The PDK used here is ASAP7 with modified .lib files: the timing, capacitance and power values were changed, while the .lef, .gds and wire RC files are unchanged. All results below are for the modified .lib, and differ from what the original PDK gives.

$ cat config.mk
export PLATFORM = asap7
export DESIGN_NAME = uart_rx
export DESIGN_NICKNAME = d
export VERILOG_FILES = /design/src/rtl/uart_pkg.sv /design/src/rtl/uart_rx_sync_edge.sv /design/src/rtl/uart_rx.sv
export SDC_FILE = /design/constraint.sdc
export NUM_CORES = 1
export LEC_CHECK = 0
export BC_NLDM_LIB_FILES = /design/modified/asap7sc7p5t_AO_RVT_FF_nldm_211120.lib /design/modified/asap7sc7p5t_INVBUF_RVT_FF_nldm_220122.lib /design/modified/asap7sc7p5t_OA_RVT_FF_nldm_211120.lib /design/modified/asap7sc7p5t_SIMPLE_RVT_FF_nldm_211120.lib /design/modified/asap7sc7p5t_SEQ_RVT_FF_nldm_220123.lib
export BUFFER_PORTS_ARGS = -buffer_cell BUFx2_ASAP7_75t_R
export CORE_MARGIN = 1
export CORE_UTILIZATION = 55
export CORNER = BC
export CTS_BUF_LIST = BUFx4_ASAP7_75t_R BUFx8_ASAP7_75t_R BUFx16f_ASAP7_75t_R
export DETAILED_ROUTE_END_ITERATION = 10
export HOLD_SLACK_MARGIN = 15.0
export PLACE_DENSITY_LB_ADDON = 0.3
export SLEW_MARGIN = 20
export SYNTH_ARGS = -nofsm -noshare
export SYNTH_HDL_FRONTEND = slang
export SYNTH_SLANG_ARGS = --single-unit
$ cat constraint.sdc
# times in ps, capacitances in fF
create_clock -name clk -period 527 [get_ports clk]
set_clock_uncertainty 15 [all_clocks]
set_input_delay 105.4 -clock clk [delete_from_list [all_inputs] [get_ports clk]]
set_output_delay 105.4 -clock clk [all_outputs]
set_load 0.5 [all_outputs]
$ cat src/rtl/uart_pkg.sv
// Shared encodings and oversampling constants for the 8N1 serial receiver.
package uart_pkg;

  localparam logic [1:0] IDLE  = 2'd0;
  localparam logic [1:0] START = 2'd1;
  localparam logic [1:0] DATA  = 2'd2;
  localparam logic [1:0] STOP  = 2'd3;

  localparam int OVERSAMPLE = 16;
  localparam int MID        = OVERSAMPLE / 2 - 1;

endpackage

$ cat src/rtl/uart_rx_sync_edge.sv
// Two-flop synchroniser for the raw rx line plus a one-clk tick on each
// rising edge of the prescaler's 16x strobe.
module rx_sync_edge (
  input  logic clk,
  input  logic reset,
  input  logic rx,
  input  logic uart_clk,
  output logic rx_sync,
  output logic tick
);

  logic rx_meta;
  logic uart_clk_d;

  always_ff @(posedge clk) begin
    if (reset) begin
      rx_meta    <= 1'b1;
      rx_sync    <= 1'b1;
      uart_clk_d <= 1'b0;
    end else begin
      rx_meta    <= rx;
      rx_sync    <= rx_meta;
      uart_clk_d <= uart_clk;
    end
  end

  assign tick = uart_clk & ~uart_clk_d;

endmodule

$ cat src/rtl/uart_rx.sv
// 8N1 LSB-first receiver timed by a 16x tick; presents bytes on valid/ready
// and flags framing errors (pulse) and overruns (sticky).
//   state | meaning
//   IDLE  | waiting for a low sample on a tick
//   START | qualifying the start bit until its middle
//   DATA  | sampling payload bits at mid-bit
//   STOP  | sampling the stop bit, then back to IDLE
module uart_rx
  import uart_pkg::*;
#(
  parameter int DATA_BITS = 8
) (
  input  logic                 clk,
  input  logic                 reset,
  input  logic                 uart_clk,
  input  logic                 rx,
  output logic [DATA_BITS-1:0] data,
  output logic                 valid,
  input  logic                 ready,
  output logic                 frame_err,
  output logic                 overrun,
  output logic                 busy
);

  logic                 rx_sync;
  logic                 tick;
  logic [1:0]           state;
  logic [1:0]           state_nxt;
  logic [3:0]           cnt;
  logic [2:0]           bit_idx;
  logic [DATA_BITS-1:0] shift;
  logic                 cnt_mid;
  logic                 cnt_last;
  logic                 last_bit;
  logic                 sample_bit;
  logic                 stop_ok;
  logic                 stop_bad;

  rx_sync_edge u_sync (
    .clk      (clk),
    .reset    (reset),
    .rx       (rx),
    .uart_clk (uart_clk),
    .rx_sync  (rx_sync),
    .tick     (tick)
  );

  assign cnt_mid  = (cnt == 4'(MID));
  assign cnt_last = (cnt == 4'(OVERSAMPLE - 1));
  assign last_bit = (bit_idx == 3'(DATA_BITS - 1));

  always_ff @(posedge clk) begin
    if (reset) state <= IDLE;
    else       state <= state_nxt;
  end

  always_comb begin
    state_nxt = state;
    case (state)
      IDLE:    if (tick && !rx_sync) state_nxt = START;
      START:   if (tick && cnt_mid) state_nxt = rx_sync ? IDLE : DATA;
      DATA:    if (tick && cnt_last && last_bit) state_nxt = STOP;
      STOP:    if (tick && cnt_last) state_nxt = IDLE;
      default: state_nxt = IDLE;
    endcase
  end

  always_comb begin
    busy       = (state != IDLE);
    sample_bit = tick && cnt_last && (state == DATA);
    stop_ok    = tick && cnt_last && (state == STOP) && rx_sync;
    stop_bad   = tick && cnt_last && (state == STOP) && !rx_sync;
  end

  always_ff @(posedge clk) begin
    if (reset) begin
      cnt       <= '0;
      bit_idx   <= '0;
      shift     <= '0;
      data      <= '0;
      valid     <= 1'b0;
      frame_err <= 1'b0;
      overrun   <= 1'b0;
    end else begin
      frame_err <= stop_bad;
      // Any state change restarts the tick count; inside DATA it wraps 15->0.
      if (tick) cnt <= (state_nxt != state) ? 4'd0 : cnt + 4'd1;
      if (state == START) bit_idx <= '0;
      else if (sample_bit && !last_bit) bit_idx <= bit_idx + 3'd1;
      if (sample_bit) shift <= {rx_sync, shift[DATA_BITS-1:1]};
      if (stop_ok) begin
        data  <= shift;
        valid <= 1'b1;
        if (valid && !ready) overrun <= 1'b1;
      end else if (valid && ready) begin
        valid <= 1'b0;
      end
    end
  end

endmodule

$ cat asap7_excerpts/config.mk
# Some lines of asap7/config.mk
# A value set with ?= is a default, which the design's own settings replace.
export DONT_USE_CELLS          = *x1p*_ASAP7* *xp*_ASAP7*
export DONT_USE_CELLS          += SDF* ICG*
export PLACE_DENSITY ?= 0.60
export MIN_ROUTING_LAYER       ?= M2
export MIN_CLK_ROUTING_LAYER   ?= M4
export MAX_ROUTING_LAYER       ?= M7
$ cat asap7_excerpts/tech.lef
# Some lines of asap7/lef/asap7_tech_1x_201209.lef
LAYER M1
  TYPE ROUTING ;
  DIRECTION VERTICAL ;
  PITCH 0.036 ;
  WIDTH 0.018 ;
END M1
LAYER M2
  TYPE ROUTING ;
  DIRECTION HORIZONTAL ;
  WIDTH 0.018 ;
  PITCH 0.045 0.036 ;
END M2
LAYER M3
  TYPE ROUTING ;
  DIRECTION VERTICAL ;
  PITCH 0.036 ;
  WIDTH 0.018 ;
END M3
LAYER M4
  TYPE ROUTING ;
  DIRECTION HORIZONTAL ;
  PITCH 0.048 ;
  WIDTH 0.024 ;
END M4
LAYER M5
  TYPE ROUTING ;
  DIRECTION VERTICAL ;
  PITCH 0.048 ;
  WIDTH 0.024 ;
END M5
LAYER M6
  TYPE ROUTING ;
  DIRECTION HORIZONTAL ;
  PITCH 0.064 ;
  WIDTH 0.032 ;
END M6
LAYER M7
  TYPE ROUTING ;
  DIRECTION VERTICAL ;
  PITCH 0.064 ;
  WIDTH 0.032 ;
  TYPE ROUTING ;
  DIRECTION VERTICAL ;
END M7
# Some lines of asap7/lef/asap7sc7p5t_28_R_1x_220121a.lef
SITE asap7sc7p5t
  CLASS CORE ;
  SIZE 0.054 BY 0.270 ;
END asap7sc7p5t
$ cat asap7_excerpts/setRC.tcl
# Some lines of asap7/setRC.tcl
# Resistance in kohm and capacitance in fF, per um of wire. Final timing uses extracted values instead.
set_layer_rc -layer M2 -resistance 4.62311E-02 -capacitance 1.84542E-01
set_layer_rc -layer M3 -resistance 3.63251E-02 -capacitance 1.53955E-01
set_layer_rc -layer M4 -resistance 2.03083E-02 -capacitance 1.89434E-01
set_layer_rc -layer M5 -resistance 1.93005E-02 -capacitance 1.71593E-01
set_layer_rc -layer M6 -resistance 1.18619E-02 -capacitance 1.76146E-01
set_layer_rc -layer M7 -resistance 1.25311E-02 -capacitance 1.47030E-01
set_wire_rc -signal -resistance 3.23151E-02 -capacitance 1.73323E-01
set_wire_rc -clock -resistance 5.13971E-02 -capacitance 1.44549E-01
$ cat asap7_excerpts/modified/cells.lib
/* modified .lib (not the original values) */
/* An excerpt, not the whole library; the values are the modified ones that the flow read. Cells:
   for some kinds of gate, the type with the most total area after synthesis (run 1). Some cells of
   the worst setup path after layout (run 1) are included. Some of that path's arcs have their delay
   table, with only the index points near the path's slews and loads. Of an arc's conditions, only
   those that set its delay on the path are kept. The other tables are samples, cut to their first
   index points. All files have the units and conditions of the first. Everything else is left out.
   */
/* /design/modified/asap7sc7p5t_AO_RVT_FF_nldm_211120.lib (modified) */
library (asap7sc7p5t_AO_RVT_FF_nldm_211120) {
  delay_model : table_lookup;
  capacitive_load_unit (1,ff);
  leakage_power_unit : "1pW";
  time_unit : "1ps";
  voltage_unit : "1V";
  nom_voltage : 0.77;
  lu_table_template (delay_template_7x7_x1) {
    variable_1 : input_net_transition;
    variable_2 : total_output_net_capacitance;
  }
  cell (AOI21x1_ASAP7_75t_R) {
    area : 0.11664;
    leakage_power () {
      value : 49.2835;
    }
    pin (Y) {
      direction : output;
      function : "(!A1 * !B) + (!A2 * !B)";
      timing () {
        related_pin : "A1";
        timing_sense : negative_unate;
        timing_type : combinational;
        cell_rise (delay_template_7x7_x1) {
          index_1 ("5, 10, 20");
          index_2 ("0.36, 0.72, 1.44");
          values ( \
            "4.89387, 5.74358, 7.36257", \
            "5.66485, 6.60946, 8.2565", \
            "6.71966, 7.80734, 9.74923" \
          );
        }
      }
    }
    pin (A1) {
      direction : input;
      capacitance : 1.14061;
      rise_capacitance : 1.12542;
      fall_capacitance : 1.14061;
    }
    pin (A2) {
      direction : input;
      capacitance : 1.00259;
      rise_capacitance : 1.00173;
      fall_capacitance : 1.00259;
    }
    pin (B) {
      direction : input;
      capacitance : 1.14229;
      rise_capacitance : 1.14229;
      fall_capacitance : 1.14;
    }
  }
}
/* /design/modified/asap7sc7p5t_INVBUF_RVT_FF_nldm_220122.lib (modified) */
library (asap7sc7p5t_INVBUF_RVT_FF_nldm_211120) {
  lu_table_template (delay_template_7x7_x1) {
    variable_1 : input_net_transition;
    variable_2 : total_output_net_capacitance;
  }
  cell (BUFx2_ASAP7_75t_R) {
    area : 0.0729;
    pin (Y) {
      direction : output;
      function : "A";
      timing () {
        related_pin : "A";
        timing_sense : positive_unate;
        timing_type : combinational;
        cell_rise (delay_template_7x7_x1) {
          index_1 ("5, 10, 20");
          index_2 ("1.44, 2.88");
          values ( \
            "11.5497, 13.6312", \
            "12.9375, 15.0137", \
            "15.3969, 17.4602" \
          );
        }
      }
    }
    pin (A) {
      direction : input;
      capacitance : 0.605894;
      rise_capacitance : 0.605894;
      fall_capacitance : 0.605541;
    }
  }
  cell (BUFx3_ASAP7_75t_R) {
    area : 0.08748;
    leakage_power () {
      value : 69.1465;
    }
    pin (Y) {
      direction : output;
      function : "A";
    }
    pin (A) {
      direction : input;
      capacitance : 0.728189;
      rise_capacitance : 0.728034;
      fall_capacitance : 0.728189;
    }
  }
  cell (INVx1_ASAP7_75t_R) {
    area : 0.04374;
    leakage_power () {
      value : 17.6127;
    }
    pin (Y) {
      direction : output;
      function : "!A";
      timing () {
        related_pin : "A";
        timing_sense : negative_unate;
        timing_type : combinational;
        cell_rise (delay_template_7x7_x1) {
          index_1 ("5, 10");
          index_2 ("0.72, 1.44, 2.88");
          values ( \
            "3.75808, 5.18704, 7.98518", \
            "4.82754, 6.40386, 9.18939" \
          );
        }
      }
    }
    pin (A) {
      direction : input;
      capacitance : 0.752088;
      rise_capacitance : 0.752046;
      fall_capacitance : 0.752088;
    }
  }
}
/* /design/modified/asap7sc7p5t_OA_RVT_FF_nldm_211120.lib (modified) */
library (asap7sc7p5t_OA_RVT_FF_nldm_211120) {
  lu_table_template (delay_template_7x7_x1) {
    variable_1 : input_net_transition;
    variable_2 : total_output_net_capacitance;
  }
  power_lut_template (power_template_7x7_x1) {
    variable_1 : input_transition_time;
    variable_2 : total_output_net_capacitance;
  }
  cell (OA211x2_ASAP7_75t_R) {
    area : 0.11664;
    leakage_power () {
      value : 68.1194;
    }
    pin (Y) {
      direction : output;
      function : "(A1 * B * C) + (A2 * B * C)";
      timing () {
        related_pin : "B";
        timing_sense : positive_unate;
        timing_type : combinational;
        when : "(A1 * !A2 * C)";
        cell_rise (delay_template_7x7_x1) {
          index_1 ("20, 40, 80");
          index_2 ("1.44, 2.88");
          values ( \
            "28.9248, 32.5164", \
            "33.1006, 36.7229", \
            "38.9664, 42.7095" \
          );
        }
      }
      internal_power () {
        related_pin : "C";
        when : "(!A1 * A2 * B)";
        rise_power (power_template_7x7_x1) {
          index_1 ("5, 10");
          index_2 ("1.44, 2.88, 5.76");
          values ( \
            "0.251546, 0.258122, 0.268243", \
            "0.249213, 0.255566, 0.265775" \
          );
        }
      }
    }
    pin (A1) {
      direction : input;
      capacitance : 0.497873;
      rise_capacitance : 0.493708;
      fall_capacitance : 0.497873;
    }
    pin (A2) {
      direction : input;
      capacitance : 0.524785;
      rise_capacitance : 0.524462;
      fall_capacitance : 0.524785;
    }
    pin (B) {
      direction : input;
      capacitance : 0.402056;
      rise_capacitance : 0.402056;
      fall_capacitance : 0.395868;
    }
    pin (C) {
      direction : input;
      capacitance : 0.41148;
      rise_capacitance : 0.41148;
      fall_capacitance : 0.404011;
    }
  }
}
/* /design/modified/asap7sc7p5t_SIMPLE_RVT_FF_nldm_211120.lib (modified) */
library (asap7sc7p5t_SIMPLE_RVT_FF_nldm_250407) {
  lu_table_template (delay_template_7x7) {
    variable_1 : input_net_transition;
    variable_2 : total_output_net_capacitance;
  }
  power_lut_template (power_template_7x7) {
    variable_1 : input_transition_time;
    variable_2 : total_output_net_capacitance;
  }
  cell (AND4x1_ASAP7_75t_R) {
    area : 0.10206;
    cell_leakage_power : 29.816;
    leakage_power () {
      value : 29.816;
    }
    pin (Y) {
      direction : output;
      function : "(A * B * C * D)";
      timing () {
        related_pin : "A";
        timing_sense : positive_unate;
        timing_type : combinational;
        cell_rise (delay_template_7x7) {
          index_1 ("5, 10, 20");
          index_2 ("0.72, 1.44, 2.88");
          values ( \
            "14.0854, 16.2205, 19.8046", \
            "14.942, 17.0762, 20.6513", \
            "16.8595, 18.984, 22.5483" \
          );
        }
      }
    }
    pin (A) {
      direction : input;
      capacitance : 0.618135;
      rise_capacitance : 0.617005;
      fall_capacitance : 0.618135;
    }
    pin (B) {
      direction : input;
      capacitance : 0.577027;
      rise_capacitance : 0.577027;
      fall_capacitance : 0.567117;
    }
    pin (C) {
      direction : input;
      capacitance : 0.575384;
      rise_capacitance : 0.575384;
      fall_capacitance : 0.564594;
    }
    pin (D) {
      direction : input;
      capacitance : 0.592253;
      rise_capacitance : 0.592253;
      fall_capacitance : 0.580777;
    }
  }
  cell (NAND2x1_ASAP7_75t_R) {
    area : 0.08748;
    cell_leakage_power : 35.0509;
    leakage_power () {
      value : 35.0509;
    }
    pin (Y) {
      direction : output;
      function : "(!A) + (!B)";
      timing () {
        related_pin : "B";
        timing_sense : negative_unate;
        timing_type : combinational;
        cell_rise (delay_template_7x7) {
          index_1 ("80, 160, 320");
          index_2 ("0.72, 1.44, 2.88");
          values ( \
            "18.6146, 23.5306, 31.2979", \
            "26.3698, 32.6946, 43.0387", \
            "38.9147, 47.2857, 60.719" \
          );
        }
        cell_fall (delay_template_7x7) {
          index_1 ("5, 10, 20");
          index_2 ("2.88, 5.76, 11.52");
          values ( \
            "9.75813, 15.709, 27.5339", \
            "11.2877, 17.2532, 29.1154", \
            "14.1003, 20.3748, 32.2423" \
          );
        }
      }
      internal_power () {
        related_pin : "B";
        rise_power (power_template_7x7) {
          index_1 ("5, 10");
          index_2 ("0.72, 1.44");
          values ( \
            "0.274532, 0.300152", \
            "0.250389, 0.272617" \
          );
        }
      }
    }
    pin (A) {
      direction : input;
      capacitance : 1.04661;
      rise_capacitance : 1.04661;
      fall_capacitance : 1.01395;
    }
    pin (B) {
      direction : input;
      capacitance : 1.04813;
      rise_capacitance : 1.04657;
      fall_capacitance : 1.04813;
    }
  }
  cell (NOR2x1_ASAP7_75t_R) {
    area : 0.08748;
    cell_leakage_power : 24.3126;
    leakage_power () {
      value : 24.3126;
    }
    pin (Y) {
      direction : output;
      function : "(!A * !B)";
      timing () {
        related_pin : "A";
        timing_sense : negative_unate;
        timing_type : combinational;
        cell_rise (delay_template_7x7) {
          index_1 ("5, 10, 20");
          index_2 ("0.72, 1.44");
          values ( \
            "6.52121, 8.33682", \
            "7.69256, 9.56612", \
            "9.20163, 11.4354" \
          );
        }
      }
    }
    pin (A) {
      direction : input;
      capacitance : 0.99139;
      rise_capacitance : 0.958003;
      fall_capacitance : 0.99139;
    }
    pin (B) {
      direction : input;
      capacitance : 1.00481;
      rise_capacitance : 1.00481;
      fall_capacitance : 1.00303;
    }
  }
  cell (OR3x1_ASAP7_75t_R) {
    area : 0.08748;
    cell_leakage_power : 48.7805;
    leakage_power () {
      value : 48.7805;
    }
    pin (Y) {
      direction : output;
      function : "(A) + (B) + (C)";
    }
    pin (A) {
      direction : input;
      capacitance : 0.568715;
      rise_capacitance : 0.568715;
      fall_capacitance : 0.567646;
    }
    pin (B) {
      direction : input;
      capacitance : 0.533473;
      rise_capacitance : 0.52327;
      fall_capacitance : 0.533473;
    }
    pin (C) {
      direction : input;
      capacitance : 0.562253;
      rise_capacitance : 0.550852;
      fall_capacitance : 0.562253;
    }
  }
  cell (OR4x1_ASAP7_75t_R) {
    area : 0.10206;
    pin (Y) {
      direction : output;
      function : "(A) + (B) + (C) + (D)";
      timing () {
        related_pin : "A";
        timing_sense : positive_unate;
        timing_type : combinational;
        cell_fall (delay_template_7x7) {
          index_1 ("20, 40");
          index_2 ("11.52, 23.04");
          values ( \
            "64.971, 96.7552", \
            "71.0769, 102.889" \
          );
        }
      }
    }
    pin (A) {
      direction : input;
      capacitance : 0.571529;
      rise_capacitance : 0.571529;
      fall_capacitance : 0.570181;
    }
    pin (B) {
      direction : input;
      capacitance : 0.533871;
      rise_capacitance : 0.523865;
      fall_capacitance : 0.533871;
    }
    pin (C) {
      direction : input;
      capacitance : 0.532731;
      rise_capacitance : 0.521709;
      fall_capacitance : 0.532731;
    }
    pin (D) {
      direction : input;
      capacitance : 0.548485;
      rise_capacitance : 0.536503;
      fall_capacitance : 0.548485;
    }
  }
  cell (XOR2x2_ASAP7_75t_R) {
    area : 0.16038;
    cell_leakage_power : 80.4372;
    leakage_power () {
      value : 80.4372;
    }
    pin (Y) {
      direction : output;
      function : "(A * !B) + (!A * B)";
      timing () {
        related_pin : "A";
        timing_sense : non_unate;
        timing_type : combinational;
        cell_rise (delay_template_7x7) {
          index_1 ("5, 10, 20");
          index_2 ("1.44, 2.88, 5.76");
          values ( \
            "21.3585, 23.7489, 27.8181", \
            "22.7152, 25.1094, 29.1778", \
            "25.0748, 27.471, 31.5419" \
          );
        }
      }
    }
    pin (A) {
      direction : input;
      capacitance : 0.91616;
      rise_capacitance : 0.845221;
      fall_capacitance : 0.91616;
    }
    pin (B) {
      direction : input;
      capacitance : 0.995201;
      rise_capacitance : 0.995201;
      fall_capacitance : 0.989184;
    }
  }
}
/* /design/modified/asap7sc7p5t_SEQ_RVT_FF_nldm_220123.lib (modified) */
library (asap7sc7p5t_SEQ_RVT_FF_nldm_220123) {
  lu_table_template (delay_template_7x7) {
    variable_1 : input_net_transition;
    variable_2 : total_output_net_capacitance;
  }
  power_lut_template (passive_power_template_7x1) {
    variable_1 : input_transition_time;
  }
  cell (DFFHQNx1_ASAP7_75t_R) {
    area : 0.2916;
    leakage_power () {
      value : 60.2792;
    }
    pin (QN) {
      direction : output;
      function : "IQN";
      timing () {
        related_pin : "CLK";
        timing_sense : non_unate;
        timing_type : rising_edge;
        cell_rise (delay_template_7x7) {
          index_1 ("5, 10, 20");
          index_2 ("0.72, 1.44, 2.88");
          values ( \
            "36.4553, 40.0531, 45.9355", \
            "38.154, 41.7088, 47.598", \
            "40.923, 44.523, 50.4044" \
          );
        }
      }
    }
    pin (CLK) {
      direction : input;
      capacitance : 0.459369;
      rise_capacitance : 0.455355;
      fall_capacitance : 0.459369;
      internal_power () {
        when : "(!D * !QN)";
        fall_power (passive_power_template_7x1) {
          index_1 ("5, 10");
          values ( \
            "0.934321, 0.926779" \
          );
        }
      }
    }
    pin (D) {
      direction : input;
      capacitance : 0.546788;
      rise_capacitance : 0.546788;
      fall_capacitance : 0.544945;
    }
    ff (IQN,IQNN) {
      clocked_on : "CLK";
      next_state : "!D";
    }
  }
}
Results with the modified .lib:
Use of the excerpt's cells after synthesis (run 1)
cells by type
  cell              number  total area (µm²)
  DFFHQNx1          31      9.040
  OA211x2           18      2.100
  NAND2x1           15      1.312
  INVx1             27      1.181
  OR3x1             10      0.875
  XOR2x2            2       0.321
  AND4x1            3       0.306
  BUFx3             3       0.262
  AOI21x1           2       0.233
  BUFx2             3       0.219
  NOR2x1            2       0.175
  OR4x1             1       0.102
  other types (16)  28      3.237
  all cells         145     19.362

Slew, load and delay along the final worst setup path (run 1)
Extracted parasitics: loads include the wires, and delays are computed at the effective capacitance, not at the whole load.

launch
  path kind = in2reg
  input arrival = 105.4 ps

arc by arc
  cell     pins    edge in and out  input wire delay (ps)  input slew (ps)  load capacitance (fF)  cell delay (ps)
  BUFx2    A to Y  rise to rise     0.0                    0.1              2.52                   11.7
  NAND2x1  B to Y  rise to fall     0.2                    9.7              5.99                   17.3
  OR4x1    A to Y  fall to fall     0.6                    32.0             16.76                  79.8
  NAND2x1  B to Y  fall to rise     5.0                    112.8            0.79                   22.3
  OA211x2  B to Y  rise to rise     0.1                    24.4             0.84                   28.3

end of the path
  data arrival time = 270.9 ps
  required time = 536.7 ps
  setup slack = 265.8 ps

Results with the modified .lib:
==> results of run 1 <==
==> routing by layer <==
metal / wire (um) / vias to the layer above / part of all wire [%] / track usage [%]
M7: 0 / - / 0 / 0
M6: 0 / 0 / 0 / 0
M5: 10 / 0 / 3.4 / 3.07
M4: 23 / 20 / 7.9 / 3.10
M3: 136 / 50 / 47 / 12.3
M2: 118 / 660 / 41 / 14.3
M1: - / 518 / - / -
==> worst paths after layout <==
check / slack [ps] / cells past startpoint / to
setup / recovery: 266 / 5 / data[5]$_SDFFE_PP0P_
hold / removal: 18 / 1 / u_sync.rx_sync$_SDFF_PP1_
setup reg to reg: 279 / 4 / data[5]$_SDFFE_PP0P_
hold reg to reg: 18 / 1 / u_sync.rx_sync$_SDFF_PP1_
==> final cells by class <==
class                   instances  area, um2  area share (%)
clock buffers                   6      0.685            3.13
clock inverters                 1     0.0583           0.267
inverters                      27       1.18            5.40
multi-input cells              80       8.51            38.9
flip-flops and latches         31       9.04            41.3
well taps                      42       1.22            5.60
repair buffers                 16       1.17            5.33
==> cell families (layout without fill, tap and decap cells) <==
| family | after synthesis | count (layout) | synth area share [%] |
|---|---|---|---|
| flip-flops | 31 | 31 | 46.7 |
| AO/OA/AOI/OAI | 31 | 31 | 18.8 |
| buffers and inverters | 34 | 50 | 9.34 |
| XOR/XNOR | 2 | 2 | 1.66 |
| AND/OR/NAND/NOR | 47 | 47 | 23.6 |
==> power by group through the flow <==
stage,clock [mW],sequential (mW),combinational [mW]
6_report,0.0669,0.116,0.00644
5_1_grt,0.0706,0.116,0.00673
4_1_cts,0.0680,0.116,0.00644
3_5_place_dp,0,0.120,0.00645
3_3_place_gp,0,0.120,0.00632
2_1_floorplan,0,0.120,0.00549
==> flip-flops by register name, indices dropped and copies added (netlist names), 2 cells and up <==
name and count:
state 2, shift 8, bit_idx 3, data 8
cnt 4
==> metrics by stage <==
step	hold slack (ps)	util [%]
after floorplan	17.2	-
after global placement	17.6	63.3
after detailed placement	18.0	63.3
after CTS	18.4	65.5
after global routing	19.5	65.5
final	18.0	65.5
==> layout by cell type, fill, tap and decap left out <==
master     n
DFFHQNx1  31
INVx1     27
OA211x2   18
BUFx2     16
NAND2x1   15
OR3x1     10
OA21x2     5
BUFx4      5
OR2x2      4
AND4x1     3
OR3x4      2
OAI21x1    2
XOR2x2     2
AND3x1     2
OR4x2      2
NOR2x1     2
AO21x1     2
AOI21x1    2
OR2x6      1
AOI221x1   1
NOR3x1     1
OR4x1      1
AND5x1     1
OR5x1      1
AND4x2     1
AND2x2     1
AOI211x1   1
INVx2      1
BUFx8      1
==> flow_metrics.tcl, run 1 <==
set metrics [dict create \
    timing.critical_path.cells "BUFx2 > NAND2x1 > OR4x1 > NAND2x1 > OA211x2" \
    drc_errors 0 \
    p_switching_uw 30.7 \
    endpoint_kind "flop" \
    die_h_um 7.93 \
    cp.arrival_ps 271 \
    numPortBuffers 16 \
    postCtsHoldBufs 0 \
    routedWlPerCell_um 1.43 \
    syn_area_um2 19.4 \
    leakage_nw 7.19 \
    fp-row-count 21 \
    syn_nets 150 \
    drtAntennaViolNets 0 \
    reg2reg_from "state[0]$_SDFF_PP0_" \
    grt_max_degree 26 \
    crit_family "simple AND/OR/NAND/NOR gates" \
    cts_max_level 2 \
    cts_resized 0 \
    fin_cells 203 \
    gp_congestion 0.473 \
    clock-root-buffer "BUFx4" \
    period_minus_slack_ps 261 \
    fmax_ghz 3.83 \
    io_pins 17 \
    worstSetupPathType "in2reg" \
    rsz0062_at_grt "false" \
    postCtsSetupBuffers 0 \
    overflow 0 \
    dr.first_iter.drc_count 43 \
    setup_violations 0 \
    post_synth_inst_count 145 \
    track_usage_pct 6.62 \
    fin_tns_setup_ps 0 \
    drive_above_1_share_pct 36.6 \
    comb_power_share_pct 3.4 \
    cts_tree "done" \
    status "finished, final reports clean" \
    placed_area_um2 21.1 \
    fin_ws_ps 266 \
    slew_viol_final 0 \
    worstPathRequired_ps 537 \
    clock_latency_ps 36 \
    hp-class "reg2reg" \
    grt_pass1_vias 1201 \
    synth_largest_area_cell "DFFHQNx1" \
    power_frac_seq_pct 61.3 \
    synthArstFlopShare_pct 0 \
    cts.clk_slew.worst_paths_ps 12 \
    clockBufferDepth 2 \
    intPower_uw 159 \
    dieArea_um2 62.9 \
    crit_fanout 18 \
    period_share_pct 49.6 \
    synth.most_common_cell "DFFHQNx1" \
    num_antenna_cells 0 \
    postRouteWirelength_um 290 \
    ys_ff_latch 31 \
    synth_commonest_cells "DFFHQNx1, INVx1, OA211x2" \
    min_from "u_sync.rx_meta$_SDFF_PP1_" \
    crit_slowest_cell "OR4x1" \
    ys_warn_count 1 \
    startpoint "uart_clk" \
    peakVddDrop_mv 6.09 \
    numCtsBuffers 5 \
    grt_pass1_wl_um 515 \
    maxCapViolCount 0 \
    ys_types 28 \
    place_ws_ps 225 \
    final_area_um2 21.9 \
    nets 166 \
    netSwitchingFraction_pct 16.2 \
    tightest_slew_ps 129 \
    dp.cells 196 \
    num_vias 1248 \
    synth_area_leaders "DFFHQNx1, OA211x2, NAND2x1" \
    core_um2 33.4 \
    nFillCells 189 \
    synth_top_area_share_pct 46.7 \
    routed_via_density 6.15 \
    slew_headroom_pct 59.7 \
    die_x_um 7.93 \
    total_power_uw 190 \
    yosysSeqAreaShare_pct 46.7 \
    critPathBufInv 1 \
    start_util_pct 58.0 \
    start_kind "primary input" \
    cts_sinks 31 \
    area_growth_pct 13.0 \
    dp_hpwl_um 205 \
    max_stage_delay_ps 80 \
    finalHoldViolCount 0 \
    crit_top_cell "NAND2x1" \
    synth_area_per_cell_um2 0.134 \
    pwr-share-clk_pct 35.3 \
    p_per_area_mw_per_mm2 8670 \
    synth_ff_type "DFFHQNx1" \
    firstDrtPassIters 4 \
]
No activity file was read; power rests on OpenSTA's default activity.
==> run 2, diff against run 1 <==
--- a/config.mk
+++ b/config.mk
@@ -8,7 +8,7 @@
 export BC_NLDM_LIB_FILES = /design/modified/asap7sc7p5t_AO_RVT_FF_nldm_211120.lib /design/modified/asap7sc7p5t_INVBUF_RVT_FF_nldm_220122.lib /design/modified/asap7sc7p5t_OA_RVT_FF_nldm_211120.lib /design/modified/asap7sc7p5t_SIMPLE_RVT_FF_nldm_211120.lib /design/modified/asap7sc7p5t_SEQ_RVT_FF_nldm_220123.lib
 export BUFFER_PORTS_ARGS = -buffer_cell BUFx2_ASAP7_75t_R
 export CORE_MARGIN = 1
-export CORE_UTILIZATION = 55
+export CORE_UTILIZATION = 51
 export CORNER = BC
 export CTS_BUF_LIST = BUFx4_ASAP7_75t_R BUFx8_ASAP7_75t_R BUFx16f_ASAP7_75t_R
 export DETAILED_ROUTE_END_ITERATION = 10
==> constraint.sdc (replaced) <==
# times in ps, capacitances in fF
create_clock -name clk -period 210 [get_ports clk]
set_clock_uncertainty 15 [all_clocks]
set_input_delay 42 -clock clk [delete_from_list [all_inputs] [get_ports clk]]
set_output_delay 42 -clock clk [all_outputs]
set_load 0.5 [all_outputs]
Results with the modified .lib:
==> flow_metrics.tcl, run 2 (synthesized netlist as in run 1, its figures left out) <==
set metrics [dict create \
    numPortBuffers 16 \
    final_common_cell "DFFHQNx1" \
    rsz0062_at_grt "false" \
    cts.clk_slew.worst_paths_ps 13 \
    num_vias 1282 \
    fin_tns_setup_ps 0 \
    p_per_area_mw_per_mm2 20300 \
    clock-root-buffer "BUFx4" \
    num_antenna_cells 0 \
    top_regs "data x8, shift x8, cnt x4" \
    clockBufferDepth 2 \
    worstSetupPathType "reg2reg" \
    grt_max_degree 26 \
    start_kind "flop" \
    dp.cells 208 \
    fin_cells 222 \
    fp-row-count 22 \
    period_share_pct 98.2 \
    overflow 0 \
    reg2reg_slack_ps 4 \
    firstDrtPassIters 3 \
    endpoint_kind "flop" \
    peakVddDrop_mv 5.31 \
    area_growth_pct 21.2 \
    drive_above_1_share_pct 43.3 \
    grt_pass1_wl_um 514 \
    grt_pass1_vias 1223 \
    die_h_um 8.16 \
    start_util_pct 53.4 \
    crit_fanout 14 \
    postRouteWirelength_um 302 \
    ff2ff_path_depth 5 \
    finalHoldViolCount 0 \
    status "finished, final reports clean" \
    dr.first_iter.drc_count 51 \
    slew_viol_final 0 \
    drtAntennaViolNets 0 \
    routed_via_density 5.77 \
    die_x_um 8.16 \
    timing.rr.end "bit_idx[1]$_SDFFE_PP0P_" \
    gp_congestion 0.506 \
    nets 182 \
    cp.arrival_ps 216 \
    io_pins 17 \
    routedWlPerCell_um 1.36 \
    maxCapViolCount 0 \
    reg2reg_from "cnt[0]$_SDFFE_PP0P_" \
    dieArea_um2 66.6 \
    tightest_slew_ps 75.5 \
    cts_tree "done" \
    worstPathRequired_ps 220 \
    final_cell_mix "DFFHQNx1, INVx1, BUFx2" \
    setup_violations 0 \
    track_usage_pct 6.00 \
    drc_errors 0 \
    hp-class "in2reg" \
    slew_headroom_pct 76.4 \
    min_from "rx" \
    cts_sinks 31 \
    cts_resized 0 \
    cts_max_level 2 \
    dp_hpwl_um 215 \
    core_um2 36.2 \
    period_minus_slack_ps 206 \
    whs_path_depth 3 \
    fmax_ghz 4.85 \
    numCtsBuffers 5 \
    leakage_nw 8.29 \
    whs_ps 16.2 \
    clock_latency_ps 36 \
    hold-path-endpoint "u_sync.rx_meta$_SDFF_PP1_" \
]
-- run 2: cell count changes in the layout (fill, tap and decap cells not counted), sizes merged --
cell	delta
BUF	+16
INV	+1
-- run 2: where the power goes --
group | switching, mW | internal, mW | total, mW | leakage, nW
Sequential | 0.00216 | 0.289 | 0.291 | 2.02
Combinational | 0.00887 | 0.0126 | 0.0215 | 5.99
Clock | 0.0739 | 0.0901 | 0.164 | 0.286
Total | 0.0850 | 0.391 | 0.476 | 8.29
-- run 2: metal layers --
| metal | routed length [um] | vias up | share of wire (%) | track usage (%) |
|---|---|---|---|---|
| M7 | 0 | - | 0 | 0 |
| M6 | 0 | 0 | 0 | 0 |
| M5 | 11 | 0 | 3.6 | 2.66 |
| M4 | 26 | 13 | 8.6 | 3.41 |
| M3 | 141 | 52 | 47 | 11.4 |
| M2 | 122 | 666 | 40 | 12.2 |
| M1 | - | 551 | - | - |
-- run 2: how the worst max path moves through the flow --
stage                        startpoint                      end  slack (ps)  cells past startpoint
floorplan           cnt[0]$_SDFFE_PP0P_    shift[4]$_SDFFE_PP0P_          -2                      5
finish              cnt[0]$_SDFFE_PP0P_  bit_idx[1]$_SDFFE_PP0P_           4                      5
global placement    cnt[0]$_SDFFE_PP0P_      state[0]$_SDFF_PP0_           2                      5
CTS                 cnt[0]$_SDFFE_PP0P_  bit_idx[1]$_SDFFE_PP0P_           5                      5
detailed placement  cnt[0]$_SDFFE_PP0P_      state[0]$_SDFF_PP0_        0.05                      5
global route        cnt[0]$_SDFFE_PP0P_  bit_idx[1]$_SDFFE_PP0P_           2                      5
-- run 2: critical path: stages, from the launching register on --
cell and delay [ps]:
DFFHQNx1 49, OR2x6 27, OR4x2 36, BUFx6f 16, OR3x4 40, AOI221x1 11
-- run 2: timing repair --
item                      in CTS  in global routing
hold endpoints to repair       7                  0
hold buffers                   6                  0
setup buffers                  0                  0
-- run 2: through the flow --
stage,utilization [%],setup slack (ps),total power [mW],instance area (um2)
after CTS,64.8,5.28,0.479,23.5
after global routing,64.8,1.53,0.486,23.5
after detailed placement,61.5,0.0517,0.319,22.3
after global placement,61.5,2.25,0.319,22.3
final,64.8,3.84,0.476,23.5
after floorplan,-,-1.53,0.314,19.4
-- run 2: cell type report --
class / instances / area, um2
clock inverters: 2 / 0.131
repair buffers: 32 / 2.65
inverters: 27 / 1.18
multi-input cells: 80 / 8.57
well taps: 44 / 1.28
fillers: 205 / 12.8
clock buffers: 6 / 0.612
flip-flops and latches: 31 / 9.04
==> run 3, diff against run 2 <==
--- a/config.mk
+++ b/config.mk
@@ -5,10 +5,11 @@
 export SDC_FILE = /design/constraint.sdc
 export NUM_CORES = 1
 export LEC_CHECK = 0
+export ABC_AREA = 1
 export BC_NLDM_LIB_FILES = /design/modified/asap7sc7p5t_AO_RVT_FF_nldm_211120.lib /design/modified/asap7sc7p5t_INVBUF_RVT_FF_nldm_220122.lib /design/modified/asap7sc7p5t_OA_RVT_FF_nldm_211120.lib /design/modified/asap7sc7p5t_SIMPLE_RVT_FF_nldm_211120.lib /design/modified/asap7sc7p5t_SEQ_RVT_FF_nldm_220123.lib
 export BUFFER_PORTS_ARGS = -buffer_cell BUFx2_ASAP7_75t_R
 export CORE_MARGIN = 1
-export CORE_UTILIZATION = 51
+export CORE_UTILIZATION = 55
 export CORNER = BC
 export CTS_BUF_LIST = BUFx4_ASAP7_75t_R BUFx8_ASAP7_75t_R BUFx16f_ASAP7_75t_R
 export DETAILED_ROUTE_END_ITERATION = 10
==> constraint.sdc (replaced) <==
# times in ps, capacitances in fF
create_clock -name clk -period 270 [get_ports clk]
set_clock_uncertainty 15 [all_clocks]
set_input_delay 54 -clock clk [delete_from_list [all_inputs] [get_ports clk]]
set_output_delay 54 -clock clk [all_outputs]
set_load 0.5 [all_outputs]
Results with the modified .lib:
==> flow_metrics.tcl, run 3 <==
set metrics [dict create \
    status "finished, final reports clean" \
    timing.rr.end "bit_idx[0]$_SDFFE_PP0P_" \
    use_m3_pct 11.1 \
    timing.critical_path.cells "AND2x2 > INVx1 > BUFx2" \
    worstSetupPathType "reg2out" \
    die_x_um 8.06 \
    grt_max_degree 20 \
    period_share_pct 70.7 \
    ys_warn_count 1 \
    routedWlPerCell_um 1.29 \
    numPortBuffers 16 \
    hold-path-endpoint "u_sync.rx_sync$_SDFF_PP1_" \
    startpoint "state[1]$_SDFF_PP0_" \
    track_usage_pct 5.65 \
    synth_compound_area_share_pct 23.3 \
    numCtsBuffers 5 \
    crit_fanout 5 \
    busiest_layer "M2" \
    grt_pass1_vias 1160 \
    groute.layer.m2.usage_pct 11.5 \
    nFillCells 183 \
    dp_hpwl_um 211 \
    num_vias 1203 \
    synth-simple-area-share_pct 18.7 \
    yosysSeqAreaShare_pct 44.7 \
    seq_area_um2 9.04 \
    multiInputGateArea_um2 8.97 \
    endpoint_kind "output port" \
    p_per_area_mw_per_mm2 16500 \
    finalHoldViolCount 0 \
    start_kind "flop" \
    rsz0062_at_grt "false" \
    whs_path_depth 1 \
    firstDrtPassIters 2 \
    setup_violations 0 \
    cp.arrival_ps 122 \
    synth_largest_area_cell "DFFHQNx1" \
    ff2ff_path_depth 5 \
    synth_comb_area_leader "compound AO/OA/AOI/OAI gates" \
    synth_ff_type "DFFHQNx1" \
    gp_congestion 0.473 \
    ys_ff_latch 31 \
    synth.most_common_cell "DFFHQNx1" \
    final_area_um2 22.8 \
    syn_nets 155 \
    reg2reg_slack_ps 105 \
    min_from "u_sync.rx_meta$_SDFF_PP1_" \
    crit_family "flip-flops" \
    top_regs "data x8, shift x8, cnt x4" \
    start_util_pct 56.8 \
    slew_headroom_pct 85.8 \
    leakage_nw 6.85 \
    tightest_slew_ps 45.4 \
    crit_slowest_cell "DFFHQNx1" \
    fp-row-count 22 \
    post_synth_inst_count 150 \
    grt_pass1_wl_um 469 \
    cts_max_level 2 \
    fmax_ghz 5.24 \
    syn_area_um2 20.2 \
    clockBufferDepth 2 \
    cts_resized 0 \
    drive_above_1_share_pct 30.0 \
    area_growth_pct 12.8 \
    clock_latency_ps 35 \
    synthArstFlopShare_pct 0 \
    synth_area_leaders "DFFHQNx1, AOI21x1, AO21x1" \
    final_common_cell "DFFHQNx1" \
    num_antenna_cells 0 \
    worstPathRequired_ps 201 \
    clock-root-buffer "BUFx4" \
    drtAntennaViolNets 0 \
    nets 175 \
    overflow 0 \
    fin_tns_setup_ps 0 \
    cts_tree "done" \
    cts_sinks 31 \
    postRouteWirelength_um 277 \
    slew_viol_final 0 \
    synthXorXnorAreaFrac_pct 2.38 \
    reg2reg_from "state[0]$_SDFF_PP0_" \
    synth_top_area_share_pct 44.7 \
    final_cell_mix "DFFHQNx1, INVx1, AOI21x1" \
    dr.first_iter.drc_count 15 \
    cts.clk_slew.worst_paths_ps 12 \
    drc_errors 0 \
    hp-class "reg2reg" \
    io_pins 17 \
    synth_commonest_cells "DFFHQNx1, INVx1, AOI21x1" \
    peakVddDrop_mv 4.73 \
    max_stage_delay_ps 54 \
    ys_types 22 \
    dieArea_um2 65.0 \
    routed_via_density 5.62 \
    maxCapViolCount 0 \
    placed_area_um2 21.9 \
    core_um2 35.6 \
    critPathBufInv 2 \
    period_minus_slack_ps 191 \
    synth_area_per_cell_um2 0.135 \
    use_m4_pct 2.83 \
    synthAdderAreaFrac_pct 0 \
    die_h_um 8.06 \
]
-- run 3: cell count changes in the layout (fill, tap and decap cells not counted), sizes merged, moves of 12 or more --
| cell | previous run | this run |
|---|---|---|
| AOI21 | 2 | 19 |
| OA211 | 18 | 1 |
| AO21 | 2 | 16 |
| BUF | 38 | 24 |
| AND3 | 2 | 14 |
| OR3 | 12 | 0 |
-- run 3: what timing repair did --
action	in CTS	in global routing
setup buffers	0	0
setup endpoints to repair	0	0
hold endpoints to repair	2	0
hold buffers	2	0
-- run 3: layout make-up --
cell class | instances | share of cell area, %
Clock inverter | 1 | 0.256
Sequential cell | 31 | 39.6
Multi-Input combinational cell | 83 | 39.3
Tap cell | 44 | 5.63
Clock buffer | 6 | 3.01
Timing Repair Buffer | 18 | 5.75
Inverter | 31 | 6.39
-- run 3: per-stage QoR --
step	power, mW	hold slack (ps)	worst slack [ps]	utilization, %	std cells
final	0.376	17.4	79.1	64.0	214
after detailed placement	0.251	17.5	74.9	61.5	205
after CTS	0.378	17.4	78.3	64.0	214
after floorplan	0.249	17.2	106	-	150
after global routing	0.383	17.8	74.4	64.0	214
after global placement	0.251	17.4	76.3	61.5	205
-- run 3: report_power, final --
| group | internal [mW] | leakage, nW | switching [mW] | total [mW] |
|---|---|---|---|---|
| Clock | 0.0783 | 0.300 | 0.0531 | 0.131 |
| Combinational | 0.00949 | 4.53 | 0.00827 | 0.0178 |
| Sequential | 0.225 | 2.02 | 0.00215 | 0.227 |
| Total | 0.313 | 6.85 | 0.0635 | 0.376 |
-- run 3: how the worst max path moves through the flow --
stage                              endpoint  slack [ps]  cells past startpoint
finish                                 busy          79                      3
global placement    bit_idx[0]$_SDFFE_PP0P_          76                      5
global route                           busy          74                      3
CTS                                    busy          78                      3
detailed placement  bit_idx[0]$_SDFFE_PP0P_          75                      5
floorplan           bit_idx[2]$_SDFFE_PP0P_         106                      5
-- run 3: routing by layer --
layer,part of all wire [%],up-vias,routed length [um]
M2,40,615,112
M4,6.9,15,19
M6,0,0,0
M7,0,-,0
M1,-,519,-
M5,2.9,0,8
M3,49,54,136
-- run 3: cell families (layout without fill, tap and decap cells) --
family	Yosys count	count (layout)
buffers and inverters	36	56
AO/OA/AOI/OAI	44	44
XOR/XNOR	3	3
flip-flops	31	31
AND/OR/NAND/NOR	36	36
